Note: the PDK is modified. The flow below ran on IHP SG13G2 with a modified .lib file, in which the cells' delays, pin capacitances and power were randomly rescaled. The results are therefore not those of the original IHP SG13G2. The other PDK files (.lef, .gds, wire RC) are unchanged.

`config.mk`:
```
export PLATFORM = ihp-sg13g2
export DESIGN_NAME = mem_port_arbiter
export DESIGN_NICKNAME = d
export VERILOG_FILES = /design/src/rtl/mem_port_arbiter.sv
export SDC_FILE = /design/constraint.sdc
export NUM_CORES = 1
export LEC_CHECK = 0
export BUFFER_PORTS_ARGS = -buffer_cell sg13g2_buf_4
export CORE_MARGIN = 25
export CORE_UTILIZATION = 27
export DETAILED_ROUTE_END_ITERATION = 8
export HOLD_SLACK_MARGIN = 0.03
export LIB_FILES = /design/modified/sg13g2_stdcell_typ_1p20V_25C.lib
export PLACE_DENSITY = 0.59
export SYNTH_ARGS = -nofsm -noshare
export SYNTH_HDL_FRONTEND = slang
export SYNTH_SLANG_ARGS = --single-unit
export TNS_END_PERCENT = 5
```
`constraint.sdc`:
```
create_clock -name CLK -period 1.11 [get_ports CLK]
set_input_delay 0.222 -clock CLK [delete_from_list [all_inputs] [get_ports CLK]]
set_output_delay 0.222 -clock CLK [all_outputs]
set_load 0.005 [all_outputs]
```
`src/rtl/mem_port_arbiter.sv`:
```
// mem_port_arbiter
// Shares one data_memory_system port between two requesters with round-robin
// arbitration. The winning request is latched and held on the memory strobes
// until Stall drops, then read data and a one-cycle ack go back to the owner.
// A saturating stall counter raises a sticky flag when an access hangs.
module mem_port_arbiter #(
  parameter int DATA_WIDTH = 32,
  parameter int ADDR_WIDTH = 10,
  parameter int TIMEOUT    = 64,
  parameter int CNT_WIDTH  = 8
) (
  input  logic                  CLK,
  input  logic                  rst_n,

  input  logic                  req0,
  input  logic                  we0,
  input  logic [ADDR_WIDTH-1:0] addr0,
  input  logic [DATA_WIDTH-1:0] wdata0,
  output logic                  ack0,
  output logic [DATA_WIDTH-1:0] rdata0,

  input  logic                  req1,
  input  logic                  we1,
  input  logic [ADDR_WIDTH-1:0] addr1,
  input  logic [DATA_WIDTH-1:0] wdata1,
  output logic                  ack1,
  output logic [DATA_WIDTH-1:0] rdata1,

  output logic                  MemRead,
  output logic                  MemWrite,
  output logic [ADDR_WIDTH-1:0] WordAddress,
  output logic [DATA_WIDTH-1:0] DataIn,
  input  logic                  Stall,
  input  logic [DATA_WIDTH-1:0] DataOut,

  output logic                  busy,
  output logic                  grant_id,
  output logic                  timeout_err
);

  typedef enum logic {
    ST_IDLE = 1'b0,
    ST_BUSY = 1'b1
  } state_t;

  localparam logic [CNT_WIDTH-1:0] CNT_MAX   = {CNT_WIDTH{1'b1}};
  localparam logic [CNT_WIDTH-1:0] CNT_LIMIT = CNT_WIDTH'(TIMEOUT);

  state_t                r_state;
  logic                  r_lastGrant;
  logic [CNT_WIDTH-1:0]  r_stallCnt;

  logic                  w_elig0;
  logic                  w_elig1;
  logic                  w_anyElig;
  logic                  w_winner;
  logic                  w_winWe;
  logic [ADDR_WIDTH-1:0] w_winAddr;
  logic [DATA_WIDTH-1:0] w_winWdata;
  logic                  w_grant;
  logic                  w_complete;
  logic [CNT_WIDTH-1:0]  w_stallCntNext;

  // Pick a winner among eligible requesters; a requester being acked this
  // cycle sits out so it has one cycle to drop or change its request.
  always_comb begin
    w_elig0   = req0 & ~ack0;
    w_elig1   = req1 & ~ack1;
    w_anyElig = w_elig0 | w_elig1;
    if (w_elig0 && w_elig1) begin
      w_winner = ~r_lastGrant;
    end else begin
      w_winner = w_elig1;
    end
    w_winWe    = w_winner ? we1    : we0;
    w_winAddr  = w_winner ? addr1  : addr0;
    w_winWdata = w_winner ? wdata1 : wdata0;
    w_grant    = (r_state == ST_IDLE) && w_anyElig;
    w_complete = (r_state == ST_BUSY) && !Stall;
  end

  // Next stall count, pinned at the counter maximum instead of wrapping.
  always_comb begin
    w_stallCntNext = r_stallCnt;
    if (r_stallCnt != CNT_MAX) begin
      w_stallCntNext = r_stallCnt + CNT_WIDTH'(1);
    end
  end

  // Access FSM: grant in IDLE, hold strobes in BUSY until the memory is ready.
  always_ff @(posedge CLK) begin
    if (!rst_n) begin
      r_state     <= ST_IDLE;
      r_lastGrant <= 1'b1;
      MemRead     <= 1'b0;
      MemWrite    <= 1'b0;
      busy        <= 1'b0;
      grant_id    <= 1'b0;
    end else begin
      case (r_state)
        ST_IDLE: begin
          if (w_grant) begin
            MemRead  <= ~w_winWe;
            MemWrite <= w_winWe;
            grant_id <= w_winner;
            busy     <= 1'b1;
            r_state  <= ST_BUSY;
          end
        end
        ST_BUSY: begin
          if (w_complete) begin
            MemRead     <= 1'b0;
            MemWrite    <= 1'b0;
            busy        <= 1'b0;
            r_lastGrant <= grant_id;
            r_state     <= ST_IDLE;
          end
        end
      endcase
    end
  end

  // Capture the winner's address and write data; they stay put through BUSY.
  always_ff @(posedge CLK) begin
    if (!rst_n) begin
      WordAddress <= '0;
      DataIn      <= '0;
    end else if (w_grant) begin
      WordAddress <= w_winAddr;
      DataIn      <= w_winWdata;
    end
  end

  // Return path: one-cycle ack to the owner, read data captured only for reads.
  always_ff @(posedge CLK) begin
    if (!rst_n) begin
      ack0   <= 1'b0;
      ack1   <= 1'b0;
      rdata0 <= '0;
      rdata1 <= '0;
    end else begin
      ack0 <= 1'b0;
      ack1 <= 1'b0;
      if (w_complete) begin
        if (grant_id) begin
          ack1 <= 1'b1;
          if (MemRead) begin
            rdata1 <= DataOut;
          end
        end else begin
          ack0 <= 1'b1;
          if (MemRead) begin
            rdata0 <= DataOut;
          end
        end
      end
    end
  end

  // Stall watchdog: count stalled edges of the current access and latch the
  // error flag once the limit is reached; the access itself keeps waiting.
  always_ff @(posedge CLK) begin
    if (!rst_n) begin
      r_stallCnt  <= '0;
      timeout_err <= 1'b0;
    end else if (w_grant) begin
      r_stallCnt <= '0;
    end else if ((r_state == ST_BUSY) && Stall) begin
      r_stallCnt <= w_stallCntNext;
      if (w_stallCntNext >= CNT_LIMIT) begin
        timeout_err <= 1'b1;
      end
    end
  end

endmodule

```
`ihp-sg13g2_excerpts/config.mk`:
```
# From ihp-sg13g2/config.mk (excerpt)
# The design's config.mk overrides what is set with ?=.
export DONT_USE_CELLS += \
sg13g2_lgcp_1 \
sg13g2_sighold \
sg13g2_slgcp_1 \
sg13g2_dfrbp_2
export IO_PLACER_V ?= Metal2
export IO_PLACER_H ?= Metal3
export MIN_ROUTING_LAYER    ?= Metal2
export MAX_ROUTING_LAYER    ?= Metal5
```
`ihp-sg13g2_excerpts/tech.lef`:
```
# From ihp-sg13g2/lef/sg13g2_tech.lef (excerpt)
LAYER Metal2
  TYPE ROUTING ;
  DIRECTION VERTICAL ;
  PITCH 0.48 ;
  WIDTH 0.20 ;
END Metal2
LAYER Metal3
  TYPE ROUTING ;
  DIRECTION HORIZONTAL ;
  PITCH 0.42 ;
  WIDTH 0.20 ;
END Metal3
LAYER Metal4
  TYPE ROUTING ;
  DIRECTION VERTICAL ;
  PITCH 0.48 ;
  WIDTH 0.20 ;
END Metal4
LAYER Metal5
  TYPE ROUTING ;
  DIRECTION HORIZONTAL ;
  PITCH 0.42 ;
  WIDTH 0.20 ;
END Metal5
# From ihp-sg13g2/lef/sg13g2_stdcell.lef (excerpt)
SITE CoreSite
  CLASS CORE ;
  SIZE 0.48 BY 3.78 ;
END CoreSite
```
`ihp-sg13g2_excerpts/setRC.tcl`:
```
# From ihp-sg13g2/setRC.tcl (excerpt)
# Resistance in kohm and capacitance in pF, per um of wire. Final timing uses extracted values instead.
set_layer_rc -layer Metal2 -resistance 2.53519E-03 -capacitance 1.69121E-04
set_layer_rc -layer Metal3 -resistance 1.54329E-03 -capacitance 1.82832E-04
set_layer_rc -layer Metal4 -resistance 6.31424E-04 -capacitance 1.66454E-04
set_layer_rc -layer Metal5 -resistance 6.84051E-04 -capacitance 8.57431E-05
set_wire_rc -signal -resistance 2.07259E-03 -capacitance 1.73072E-04
set_wire_rc -clock -resistance 2.48603E-03 -capacitance 1.44812E-04
```
`ihp-sg13g2_excerpts/modified/cells.lib`:
```
/* modified .lib (not the original values) */
/* Excerpt of the modified library that the flow read. It holds, for a selection of cell families,
   the type with the most total area after synthesis (run 1). It also covers part of the worst setup
   path after layout (run 1). Some of that path's arcs have their delay table, with only the index
   points near the path's slews and loads. Where several tables fit an arc's edges, the slowest sets
   its delay; tables that set no delay on this path are left out. The other tables are samples, cut
   to their first index points. Other cells, attributes and tables are omitted. */
/* /design/modified/sg13g2_stdcell_typ_1p20V_25C.lib (modified) */
library (sg13g2_stdcell_typ_1p20V_25C) {
  delay_model : table_lookup;
  capacitive_load_unit (1,pf);
  leakage_power_unit : "1pW";
  time_unit : "1ns";
  voltage_unit : "1V";
  nom_voltage : 1.2;
  power_lut_template (POWER_7x7ds1) {
    variable_1 : input_transition_time;
    variable_2 : total_output_net_capacitance;
  }
  lu_table_template (TIMING_DELAY_7x7ds1) {
    variable_1 : input_net_transition;
    variable_2 : total_output_net_capacitance;
  }
  power_lut_template (passive_POWER_7x1ds1) {
    variable_1 : input_transition_time;
  }
  cell (sg13g2_a21oi_1) {
    area : 9.072;
    cell_leakage_power : 92.7264;
    pin (Y) {
      direction : "output";
      function : "!((A1*A2)+B1)";
      timing () {
        related_pin : "A1";
        timing_sense : negative_unate;
        timing_type : combinational;
        cell_rise (TIMING_DELAY_7x7ds1) {
          index_1 ("0.0186, 0.0966");
          index_2 ("0.001, 0.0234");
          values ( \
            "0.0464411, 0.176916", \
            "0.0719213, 0.20905" \
          );
        }
      }
      internal_power () {
        related_pin : "B1";
        rise_power (POWER_7x7ds1) {
          index_1 ("0.0186, 0.0966");
          index_2 ("0.001, 0.0234, 0.039");
          values ( \
            "0.0015213, 0.00182483, 0.00179683", \
            "0.00148097, 0.00165601, 0.00168859" \
          );
        }
      }
    }
    pin (A1) {
      direction : "input";
      capacitance : 0.00286322;
      rise_capacitance : 0.00283662;
      fall_capacitance : 0.00288982;
    }
    pin (A2) {
      direction : "input";
      capacitance : 0.00289702;
      rise_capacitance : 0.00294103;
      fall_capacitance : 0.002853;
    }
    pin (B1) {
      direction : "input";
      capacitance : 0.00273438;
      rise_capacitance : 0.00280136;
      fall_capacitance : 0.0026674;
    }
  }
  cell (sg13g2_and2_1) {
    area : 9.072;
    cell_leakage_power : 116.969;
    pin (X) {
      direction : "output";
      function : "(A*B)";
      timing () {
        related_pin : "B";
        timing_sense : positive_unate;
        timing_type : combinational;
        cell_fall (TIMING_DELAY_7x7ds1) {
          index_1 ("0.0186, 0.0966");
          index_2 ("0.001, 0.0234, 0.039");
          values ( \
            "0.0970828, 0.186385, 0.241768", \
            "0.153838, 0.244927, 0.300538" \
          );
        }
      }
    }
    pin (A) {
      direction : "input";
      capacitance : 0.00239001;
      rise_capacitance : 0.00239171;
      fall_capacitance : 0.0023883;
    }
    pin (B) {
      direction : "input";
      capacitance : 0.00238395;
      rise_capacitance : 0.00243413;
      fall_capacitance : 0.00233378;
    }
  }
  cell (sg13g2_buf_1) {
    area : 7.2576;
    cell_leakage_power : 105.904;
    pin (X) {
      direction : "output";
      function : "A";
    }
    pin (A) {
      direction : "input";
      capacitance : 0.00165227;
      rise_capacitance : 0.00167369;
      fall_capacitance : 0.00163086;
    }
  }
  cell (sg13g2_buf_8) {
    area : 23.5872;
    pin (X) {
      direction : "output";
      function : "A";
      timing () {
        related_pin : "A";
        timing_sense : positive_unate;
        timing_type : combinational;
        cell_rise (TIMING_DELAY_7x7ds1) {
          index_1 ("0.0186, 0.0966, 0.174");
          index_2 ("0.001, 0.1872");
          values ( \
            "0.0541943, 0.12485", \
            "0.0908681, 0.162664", \
            "0.114728, 0.188428" \
          );
        }
      }
    }
    pin (A) {
      direction : "input";
      capacitance : 0.00625302;
      rise_capacitance : 0.00635746;
      fall_capacitance : 0.00614859;
    }
  }
  cell (sg13g2_dfrbpq_1) {
    area : 48.9888;
    cell_leakage_power : 449.254;
    pin (Q) {
      direction : "output";
      function : "IQ";
      timing () {
        related_pin : "CLK";
        timing_sense : non_unate;
        timing_type : rising_edge;
        cell_rise (TIMING_DELAY_7x7ds1) {
          index_1 ("0.0186, 0.0966");
          index_2 ("0.001, 0.0234, 0.039");
          values ( \
            "0.229779, 0.325687, 0.389362", \
            "0.285008, 0.381762, 0.445607" \
          );
        }
      }
    }
    pin (CLK) {
      direction : "input";
      capacitance : 0.00207726;
      rise_capacitance : 0.00222701;
      fall_capacitance : 0.00190255;
      internal_power () {
        rise_power (passive_POWER_7x1ds1) {
          index_1 ("0.0186, 0.0966, 0.174");
          values ( \
            "0.00817463, 0.00788877, 0.00790831" \
          );
        }
      }
    }
    pin (D) {
      direction : "input";
      capacitance : 0.00106471;
      rise_capacitance : 0.00105715;
      fall_capacitance : 0.00107229;
    }
    pin (RESET_B) {
      direction : "input";
      capacitance : 0.00381499;
      rise_capacitance : 0.00382244;
      fall_capacitance : 0.00380879;
    }
    ff (IQ,IQN) {
      clear : "RESET_B'";
      clocked_on : "CLK";
      next_state : "D";
    }
  }
  cell (sg13g2_inv_1) {
    area : 5.4432;
    cell_leakage_power : 62.3732;
    pin (Y) {
      direction : "output";
      function : "!(A)";
      timing () {
        related_pin : "A";
        timing_sense : negative_unate;
        timing_type : combinational;
        cell_rise (TIMING_DELAY_7x7ds1) {
          index_1 ("0.0186, 0.0966");
          index_2 ("0.001, 0.0234");
          values ( \
            "0.0275567, 0.113762", \
            "0.0533768, 0.170688" \
          );
        }
      }
    }
    pin (A) {
      direction : "input";
      capacitance : 0.0025807;
      rise_capacitance : 0.00262728;
      fall_capacitance : 0.00253414;
    }
  }
  cell (sg13g2_mux2_1) {
    area : 18.144;
    cell_leakage_power : 219.242;
    pin (X) {
      direction : "output";
      function : "(!S*A0)+(S*A1)";
      timing () {
        related_pin : "S";
        timing_sense : negative_unate;
        timing_type : combinational;
        when : "(A0 * !A1)";
        cell_fall (TIMING_DELAY_7x7ds1) {
          index_1 ("0.0186, 0.0966");
          index_2 ("0.001, 0.0234");
          values ( \
            "0.176031, 0.259949", \
            "0.21843, 0.302256" \
          );
        }
      }
      internal_power () {
        related_pin : "S";
        rise_power (POWER_7x7ds1) {
          index_1 ("0.0186, 0.0966");
          index_2 ("0.001, 0.0234");
          values ( \
            "0.00698911, 0.00728217", \
            "0.00691878, 0.00719698" \
          );
        }
      }
    }
    pin (A0) {
      direction : "input";
      capacitance : 0.00275274;
      rise_capacitance : 0.00279478;
      fall_capacitance : 0.0027107;
    }
    pin (A1) {
      direction : "input";
      capacitance : 0.00285576;
      rise_capacitance : 0.00289763;
      fall_capacitance : 0.0028139;
    }
    pin (S) {
      direction : "input";
      capacitance : 0.00499981;
      rise_capacitance : 0.00504562;
      fall_capacitance : 0.00495399;
    }
  }
  cell (sg13g2_nand2_1) {
    area : 7.2576;
    cell_leakage_power : 51.1847;
    pin (Y) {
      direction : "output";
      function : "!(A*B)";
    }
    pin (A) {
      direction : "input";
      capacitance : 0.00196243;
      rise_capacitance : 0.0019908;
      fall_capacitance : 0.00193407;
    }
    pin (B) {
      direction : "input";
      capacitance : 0.00202512;
      rise_capacitance : 0.0021053;
      fall_capacitance : 0.00194494;
    }
  }
  cell (sg13g2_nand3b_1) {
    area : 12.7008;
    pin (Y) {
      direction : "output";
      function : "!(!A_N*B*C)";
      timing () {
        related_pin : "C";
        timing_sense : negative_unate;
        timing_type : combinational;
        cell_fall (TIMING_DELAY_7x7ds1) {
          index_1 ("0.0186, 0.0966");
          index_2 ("0.001, 0.0234");
          values ( \
            "0.0644511, 0.210053", \
            "0.0911872, 0.242838" \
          );
        }
      }
    }
    pin (A_N) {
      direction : "input";
      capacitance : 0.00151134;
      rise_capacitance : 0.00153171;
      fall_capacitance : 0.00149096;
    }
    pin (B) {
      direction : "input";
      capacitance : 0.0020217;
      rise_capacitance : 0.00209358;
      fall_capacitance : 0.00194982;
    }
    pin (C) {
      direction : "input";
      capacitance : 0.00203309;
      rise_capacitance : 0.00211558;
      fall_capacitance : 0.0019506;
    }
  }
  cell (sg13g2_nor2_1) {
    area : 7.2576;
    cell_leakage_power : 54.7295;
    pin (Y) {
      direction : "output";
      function : "!(A+B)";
    }
    pin (A) {
      direction : "input";
      capacitance : 0.00307109;
      rise_capacitance : 0.0030423;
      fall_capacitance : 0.00309987;
    }
    pin (B) {
      direction : "input";
      capacitance : 0.00294825;
      rise_capacitance : 0.0030227;
      fall_capacitance : 0.00287379;
    }
  }
  cell (sg13g2_nor2_2) {
    area : 10.8864;
    pin (Y) {
      direction : "output";
      function : "!(A+B)";
      timing () {
        related_pin : "B";
        timing_sense : negative_unate;
        timing_type : combinational;
        cell_rise (TIMING_DELAY_7x7ds1) {
          index_1 ("0.0186, 0.0966");
          index_2 ("0.001, 0.0234");
          values ( \
            "0.0378943, 0.121167", \
            "0.0629336, 0.162555" \
          );
        }
      }
    }
    pin (A) {
      direction : "input";
      capacitance : 0.00586135;
      rise_capacitance : 0.00581518;
      fall_capacitance : 0.00590753;
    }
    pin (B) {
      direction : "input";
      capacitance : 0.00566036;
      rise_capacitance : 0.00580863;
      fall_capacitance : 0.00551209;
    }
  }
  cell (sg13g2_o21ai_1) {
    area : 9.072;
    cell_leakage_power : 89.9144;
    pin (Y) {
      direction : "output";
      function : "!((A1+A2)*B1)";
      timing () {
        related_pin : "A1";
        timing_sense : negative_unate;
        timing_type : combinational;
        cell_rise (TIMING_DELAY_7x7ds1) {
          index_1 ("0.0186, 0.0966");
          index_2 ("0.001, 0.0234, 0.039");
          values ( \
            "0.0929097, 0.310842, 0.460068", \
            "0.132534, 0.355884, 0.505504" \
          );
        }
      }
    }
    pin (A1) {
      direction : "input";
      capacitance : 0.00269724;
      rise_capacitance : 0.00277134;
      fall_capacitance : 0.00262314;
    }
    pin (A2) {
      direction : "input";
      capacitance : 0.00267248;
      rise_capacitance : 0.00282203;
      fall_capacitance : 0.00252293;
    }
    pin (B1) {
      direction : "input";
      capacitance : 0.0025677;
      rise_capacitance : 0.0026397;
      fall_capacitance : 0.00249571;
    }
  }
  cell (sg13g2_or2_1) {
    area : 9.072;
    cell_leakage_power : 66.6391;
    pin (X) {
      direction : "output";
      function : "(A+B)";
      timing () {
        related_pin : "A";
        timing_sense : positive_unate;
        timing_type : combinational;
        cell_rise (TIMING_DELAY_7x7ds1) {
          index_1 ("0.0186, 0.0966");
          index_2 ("0.001, 0.0234, 0.039");
          values ( \
            "0.0890594, 0.193299, 0.261923", \
            "0.147778, 0.252844, 0.321552" \
          );
        }
      }
    }
    pin (A) {
      direction : "input";
      capacitance : 0.00219719;
      rise_capacitance : 0.00218878;
      fall_capacitance : 0.00220559;
    }
    pin (B) {
      direction : "input";
      capacitance : 0.00204444;
      rise_capacitance : 0.00209057;
      fall_capacitance : 0.00199829;
    }
  }
  cell (sg13g2_tiehi) {
    area : 7.2576;
    cell_leakage_power : 58.0661;
    pin (L_HI) {
      direction : "output";
      function : "1";
    }
  }
}
```
# results with the modified .lib
* Cells and area after synthesis (run 1), for the excerpt's cell types
** Cells by type
- dfrbpq_1 :: count 123, total area 6025.6 um^2
- mux2_1 :: count 64, total area 1161.2 um^2
- a21oi_1 :: count 94, total area 852.8 um^2
- and2_1 :: count 69, total area 626.0 um^2
- o21ai_1 :: count 44, total area 399.2 um^2
- nand2_1 :: count 48, total area 348.4 um^2
- buf_1 :: count 34, total area 246.8 um^2
- buf_8 :: count 4, total area 94.3 um^2
- nor2_1 :: count 12, total area 87.1 um^2
- inv_1 :: count 8, total area 43.5 um^2
- nand3b_1 :: count 2, total area 25.4 um^2
- or2_1 :: count 1, total area 9.1 um^2
- tiehi :: count 1, total area 7.3 um^2
- types not in the excerpt (13) :: count 40, total area 426.3 um^2
- total :: count 544, total area 10352.9 um^2

* Cell delays on the worst setup path of the routed design (run 1)
Extracted parasitics: loads include the wires, and delays are computed at the effective capacitance, not at the whole load.
** Start of the path
- Kind :: register -> register
- Clock arrival at the launching flip-flop :: 0.3077 ns
** Arc by arc
- dfrbpq_1 :: arc CLK->Q, edge in and out rise->rise, input wire delay 0.0000 ns, slew at the input 0.0206 ns, fanout 2, load 0.0095 pF, cell delay 0.2675 ns
- nand3b_1 :: arc C->Y, edge in and out rise->fall, input wire delay 0.0000 ns, slew at the input 0.0707 ns, fanout 2, load 0.0051 pF, cell delay 0.1098 ns
- buf_1 :: arc A->X, edge in and out fall->fall, input wire delay 0.0000 ns, slew at the input 0.0754 ns, fanout 1, load 0.0062 pF, cell delay 0.0868 ns
- nor2_2 :: arc B->Y, edge in and out fall->rise, input wire delay 0.0000 ns, slew at the input 0.0290 ns, fanout 2, load 0.0157 pF, cell delay 0.0973 ns
- buf_8 :: arc A->X, edge in and out rise->rise, input wire delay 0.0002 ns, slew at the input 0.0988 ns, fanout 4, load 0.0476 pF, cell delay 0.1090 ns
- buf_8 :: arc A->X, edge in and out rise->rise, input wire delay 0.0014 ns, slew at the input 0.0376 ns, fanout 5, load 0.0345 pF, cell delay 0.0758 ns
- mux2_1 :: arc S->X, edge in and out rise->fall, input wire delay 0.0002 ns, slew at the input 0.0295 ns, fanout 1, load 0.0046 pF, cell delay 0.1953 ns
- and2_1 :: arc B->X, edge in and out fall->fall, input wire delay 0.0000 ns, slew at the input 0.0498 ns, fanout 1, load 0.0024 pF, cell delay 0.1254 ns
** At the end point
- Arrival time :: 1.3766 ns
- Data required time :: 1.2475 ns
- Slack :: -0.1290 ns

# results with the modified .lib
==> impl_metrics.yaml, run 1 <==
status:
  status: "finished, violations left"
  violations: "max-fanout violations, negative setup slack"
worst_setup_path:
  worst_path_max_delay_cell: "dfrbpq_1"
  critPathKind: "reg -> reg"
  crit_path_start_kind: "flip-flop"
  worstPathCellList: "nand3b_1 -> buf_1 -> nor2_2 -> buf_8 -> buf_8 -> mux2_1 -> and2_1"
  critPathTopFamily: "simple AND/OR/NAND/NOR gates"
  crit_buf_inv: 3
  worstPathRequired_ns: 1.25
  path_max_fanout: 5
  arrival_ns: 1.38
  worstSetupEndpointType: "flip-flop"
  slowest_delay_ns: 0.27
  crit_top_cell: "buf_8"
yosys:
  ys_seq_elements: 123
  synth-seq-area-share_pct: 58.2
  yosys.cell_types.count: 26
  syn_inst: 544
  yosys_warnings: 1
  avgSynthCellArea_um2: 19.0
  syn_area_um2: 10400
min_path:
  hp-class: "in -> reg"
detailed_routing:
  firstDrtPassIters: 4
  route.layer.metal2.wl_um: 13400
  routed_via_density: 4.94
  via_count: 5009
  topRoutingLayerUsed: "Metal4"
  avgRoutedWirePerCell_um: 27.8
  routed_wl_um: 28200
  dr_wl_metal3_um: 14700
  drc_errors: 0
  ant_nets: 0
  first_iter_violations: 166
  wl_metal4_um: 151
timing:
  max_slew_margin_pct: 93.3
  fin_worst_skew_ns: 0.00412
  post-route-period-util_pct: 112
  worst_slack_ns: -0.129
  min_period_ns: 1.24
  hold_viol: 0
  drv_slew: 0
  rsz0062_at_grt: "true"
  max_slew.worst_pin.slew_ns: 0.169
  tns_ns: -7.15
  finalSetupViolations: 88
  drv_fanout: 1
  clock.fmax_mhz: 807
  worst_hold_slack_ns: 0.0908
placement:
  dpl.hpwl_um: 22800
  placed_area_um2: 15000
  port_buffers: 235
  gp_congestion: 0.596
  placed_cells: 949
  place_ws_ns: -0.264
power_and_ir_drop:
  powerDensity_nw_per_um2: 673
  power_leakage_nw: 1420
  ir_drop_v: 0.0120
finish:
  fillCellCount: 2235
  n_antenna_cell: 0
  area_growth_pct: 64.7
  postLayoutCellArea_um2: 17100
  final_nets: 1133
  final_cell_mix: "243 x buf_4, 123 x tiehi, 121 x dfrbpq_1"
  final_common_cell: "buf_4"
  final_cells: 1013
  drive_gt1_share_pct: 34.4
floorplan:
  top_level_ports: 236
  core_area_um2: 37700
  rows: 51
  die_y_um: 246
  die-area_um2: 60400
  taps: 0
  floorplan.initialDensity_pct: 27.5
  die_x_um: 246
clock_tree:
  h-tree-depth: 5
  clk_latency_ns: 0.31
  cts.sinks: 123
  cts_tree: "built"
  cts_hold_buf: 0
  cts_made_buffers: 49
  clk_pin_slew_ns: 0.02
  root_buffer: "buf_8"
  clockBufferDepth: 3
global_route:
  grt_pass1_vias: 5715
  track_usage_pct: 6.18
  overflow: 0
  grt_pass1_wl_um: 41700
  antenna_found_initial: 0
  grt_max_degree: 17
job:
  cap_violations: 0
-- routing by layer --
metal	GRT usage, %	vias up
Metal3	11.7	22
Metal2	13.1	2225
Metal1	-	2762
Metal4	0	0
Metal5	0	-
-- repair_timing --
action | in CTS | in global routing
pin swaps | 7 | 2
gates resized for setup | 57 | 4
setup buffers | 10 | 0
setup endpoints to repair | 112 | 118
-- final cells by class --
type / instances / area (um^2) / share of cell area (%)
flip-flops and latches: 123 / 6030 / 35.4
tie cells: 123 / 893 / 5.24
multi-input cells: 363 / 3850 / 22.6
clock buffers: 54 / 1550 / 9.09
inverters: 8 / 43.5 / 0.255
repair buffers: 342 / 4690 / 27.5
-- sequential cells by signal, indices dropped and copies added (netlist names) --
name,flops
busy,1
r_stallCnt,8
WordAddress,10
r_state,1
grant_id,1
rdata0,32
MemWrite,1
MemRead,1
ack1,1
r_lastGrant,1
timeout_err,1
rdata1,32
ack0,1
DataIn,32
-- metrics by stage --
| step | utilization (%) | total power, mW |
|---|---|---|
| after global routing | 45.3 | 12.0 |
| after global placement | 39.7 | 5.73 |
| after floorplan | - | 5.05 |
| after CTS | 45.1 | 11.6 |
| final | 45.3 | 11.5 |
| after detailed placement | 39.7 | 5.72 |
-- worst register-to-register path, stage by stage (launching register included) --
cell and delay, ns:
dfrbpq_1 0.27, nand3b_1 0.11, buf_1 0.09, nor2_2 0.10, buf_8 0.11, buf_8 0.08
mux2_1 0.20, and2_1 0.13
-- final timing paths --
kind,to,cells after the start,startpoint,slack (ns)
worst max-delay path,rdata0[14],7,r_state,-0.13
worst min-delay path,DataIn[15],3,wdata0[15],0.09
worst max register to register,rdata0[14],7,r_state,-0.13
worst min register to register,busy,2,busy,0.41
-- cell families after synthesis --
| kind of cell | Yosys count | synth area share (%) |
|---|---|---|
| AOI/OAI and AO/OA | 142 | 12.6 |
| buffers and inverters | 57 | 4.89 |
| other | 1 | 0.0701 |
| and+or+nand+nor | 157 | 13.0 |
| DFF | 123 | 58.2 |
| muxes | 64 | 11.2 |
-- power by group --
part | switching (mW) | internal (mW) | total (mW)
logic | 0.456 | 0.592 | 1.05
clock network | 1.40 | 4.33 | 5.73
registers | 0.0647 | 4.63 | 4.70
-- synthesized netlist by cell type --
cell / count / area share (%)
and3_1: 1 / 0.12
nand3_1: 4 / 0.35
o21ai_1: 44 / 3.9
nor3_2: 1 / 0.16
dfrbpq_1: 123 / 58
buf_4: 4 / 0.56
or2_1: 1 / 0.088
mux2_1: 64 / 11
nand2_1: 48 / 3.4
a21o_1: 2 / 0.25
buf_1: 34 / 2.4
and2_1: 69 / 6.0
a22oi_1: 1 / 0.10
buf_2: 7 / 0.61
nor2b_1: 5 / 0.44
nor2_1: 12 / 0.84
nand4_1: 3 / 0.32
a221oi_1: 1 / 0.14
and4_1: 2 / 0.28
buf_8: 4 / 0.91
nand3b_1: 2 / 0.25
a21oi_1: 94 / 8.2
nand2b_1: 3 / 0.26
inv_1: 8 / 0.42
tiehi: 1 / 0.070
nor3_1: 6 / 0.53
No activity file was read; power rests on OpenSTA's default activity.
==> run 2, diff against run 1 <==
--- a/config.mk
+++ b/config.mk
@@ -11,7 +11,7 @@
 export DETAILED_ROUTE_END_ITERATION = 8
 export HOLD_SLACK_MARGIN = 0.03
 export LIB_FILES = /design/modified/sg13g2_stdcell_typ_1p20V_25C.lib
-export PLACE_DENSITY = 0.59
+export PLACE_DENSITY = 0.58
 export SYNTH_ARGS = -nofsm -noshare
 export SYNTH_HDL_FRONTEND = slang
 export SYNTH_SLANG_ARGS = --single-unit
==> constraint.sdc (replaced) <==
create_clock -name CLK -period 1.4 [get_ports CLK]
set_input_delay 0.28 -clock CLK [delete_from_list [all_inputs] [get_ports CLK]]
set_output_delay 0.28 -clock CLK [all_outputs]
set_load 0.005 [all_outputs]
# results with the modified .lib
==> impl_metrics.yaml, run 2 (synthesized netlist as in run 1, its figures left out) <==
status:
  status: "finished, violations left"
  violations: "max-fanout violations"
worst_setup_path:
  r2r_slack_ns: 0.07
  critPathKind: "reg -> reg"
  r2r_start: "r_state"
  rr_endpoint: "rdata1[14]"
  worstSetupEndpointType: "flip-flop"
  worst_path_max_delay_cell: "dfrbpq_2"
  ff2ff_path_depth: 6
  critPathTopFamily: "simple AND/OR/NAND/NOR gates"
  crit_buf_inv: 2
  slowest_delay_ns: 0.28
  arrival_ns: 1.47
  worstPathRequired_ns: 1.54
  crit_path_start_kind: "flip-flop"
  worstPathCellList: "nand3b_1 -> nor2_1 -> buf_4 -> buf_2 -> mux2_1 -> and2_1"
  path_max_fanout: 7
power_and_ir_drop:
  ir_drop_v: 0.00926
  power_leakage_nw: 1440
  powerDensity_nw_per_um2: 552
finish:
  drive_gt1_share_pct: 31.6
  final_nets: 1106
  top_regs: "DataIn (32), rdata0 (32), rdata1 (32)"
  area_growth_pct: 58.5
  postLayoutCellArea_um2: 16400
  final_common_cell: "buf_4"
  n_antenna_cell: 0
  final_cell_mix: "242 x buf_4, 123 x tiehi, 122 x dfrbpq_1"
  final_cells: 986
clock_tree:
  cts_made_buffers: 49
  clk_latency_ns: 0.32
  root_buffer: "buf_8"
  clockBufferDepth: 3
  h-tree-depth: 5
  cts_hold_buf: 0
  clk_pin_slew_ns: 0.02
  cts_tree: "built"
  cts.sinks: 123
global_route:
  antenna_found_initial: 0
  track_usage_pct: 6.36
  overflow: 0
  grt_pass1_vias: 5592
  grt_pass1_wl_um: 42500
  grt_max_degree: 17
floorplan:
  die_y_um: 246
  taps: 0
  die_x_um: 246
  rows: 51
  top_level_ports: 236
  core_area_um2: 37700
  die-area_um2: 60400
  floorplan.initialDensity_pct: 27.5
detailed_routing:
  first_iter_violations: 159
  drc_errors: 0
  via_count: 4893
  ant_nets: 0
  routed_via_density: 4.96
  routed_wl_um: 28700
  avgRoutedWirePerCell_um: 29.1
  firstDrtPassIters: 4
placement:
  placed_area_um2: 14800
  placed_cells: 932
  gp_congestion: 0.583
  port_buffers: 235
  dpl.hpwl_um: 23400
job:
  cap_violations: 0
timing:
  hold_viol: 0
  post-route-period-util_pct: 95.3
  fin_worst_skew_ns: 0.0115
  finalSetupViolations: 0
  max_slew.worst_pin.slew_ns: 0.177
  rsz0062_at_grt: "true"
  min_period_ns: 1.33
  drv_fanout: 1
  max_slew_margin_pct: 92.9
  clock.fmax_mhz: 750
  drv_slew: 0
min_path:
  hold_start: "addr0[5]"
  hp-class: "in -> reg"
  hold_path_end: "WordAddress[5]"
  hold_depth: 3
## run 2: cell count changes in the layout (fill, tap and decap cells not counted), sizes merged
cell / change
buf: -27
## run 2: routing by layer
| layer | track usage, % | wire length (um) | vias to the layer above |
|---|---|---|---|
| Metal5 | 0 | 0 | - |
| Metal4 | 0.0636 | 123 | 0 |
| Metal3 | 11.5 | 14300 | 20 |
| Metal2 | 14.1 | 14300 | 2156 |
| Metal1 | - | - | 2717 |
## run 2: what timing repair did
item                                    in CTS  in global routing
pin swaps                                    0                  2
setup buffers                                0                  0
gates resized for setup                      5                  9
endpoints found under the setup margin      14                 64
## run 2: worst max path at each step
stage                     startpoint       endpoint  slack (ns)  depth (start not counted)
after global routing         r_state     rdata1[20]       -0.03                          6
after detailed placement       Stall      rdata0[9]       -0.07                          7
after global placement         Stall      rdata1[6]       -0.04                          7
after floorplan              r_state  r_stallCnt[6]        0.16                          6
after CTS                    r_state     rdata0[27]       0.005                          6
final                        r_state     rdata1[14]        0.07                          6
## run 2: where the power goes
part           switching [mW]  total [mW]  internal [mW]
registers              0.0526        3.72           3.67
clock network            1.13        4.56           3.43
logic                   0.350       0.772          0.421
## run 2: cell type report
cell class                      instances  area [um^2]
Clock buffer                           54         1550
Fill cell                            2258        21300
Inverter                                8         43.5
Multi-Input combinational cell        363         3820
Sequential cell                       123         6030
Tie cell                              123          893
Timing Repair Buffer                  315         4080
## run 2: metrics by stage
| step | TNS (ns) | worst slack (ns) | hold WS (ns) | util, % | total power [mW] |
|---|---|---|---|---|---|
| 6_report | 0 | 0.0663 | 0.149 | 43.6 | 9.06 |
| 5_1_grt | -0.126 | -0.0251 | 0.126 | 43.6 | 9.44 |
| 4_1_cts | 0 | 0.00477 | 0.119 | 43.5 | 9.15 |
| 3_5_place_dp | -1.71 | -0.0710 | 0.403 | 39.3 | 4.52 |
| 3_3_place_gp | -0.629 | -0.0356 | 0.399 | 39.3 | 4.52 |
| 2_1_floorplan | 0 | 0.164 | 0.372 | - | 4.00 |
## run 2: tightest hold or removal path, cell delays in order
cell and delay, ns:
buf_4 0.05, nand2_1 0.03, a21oi_1 0.04
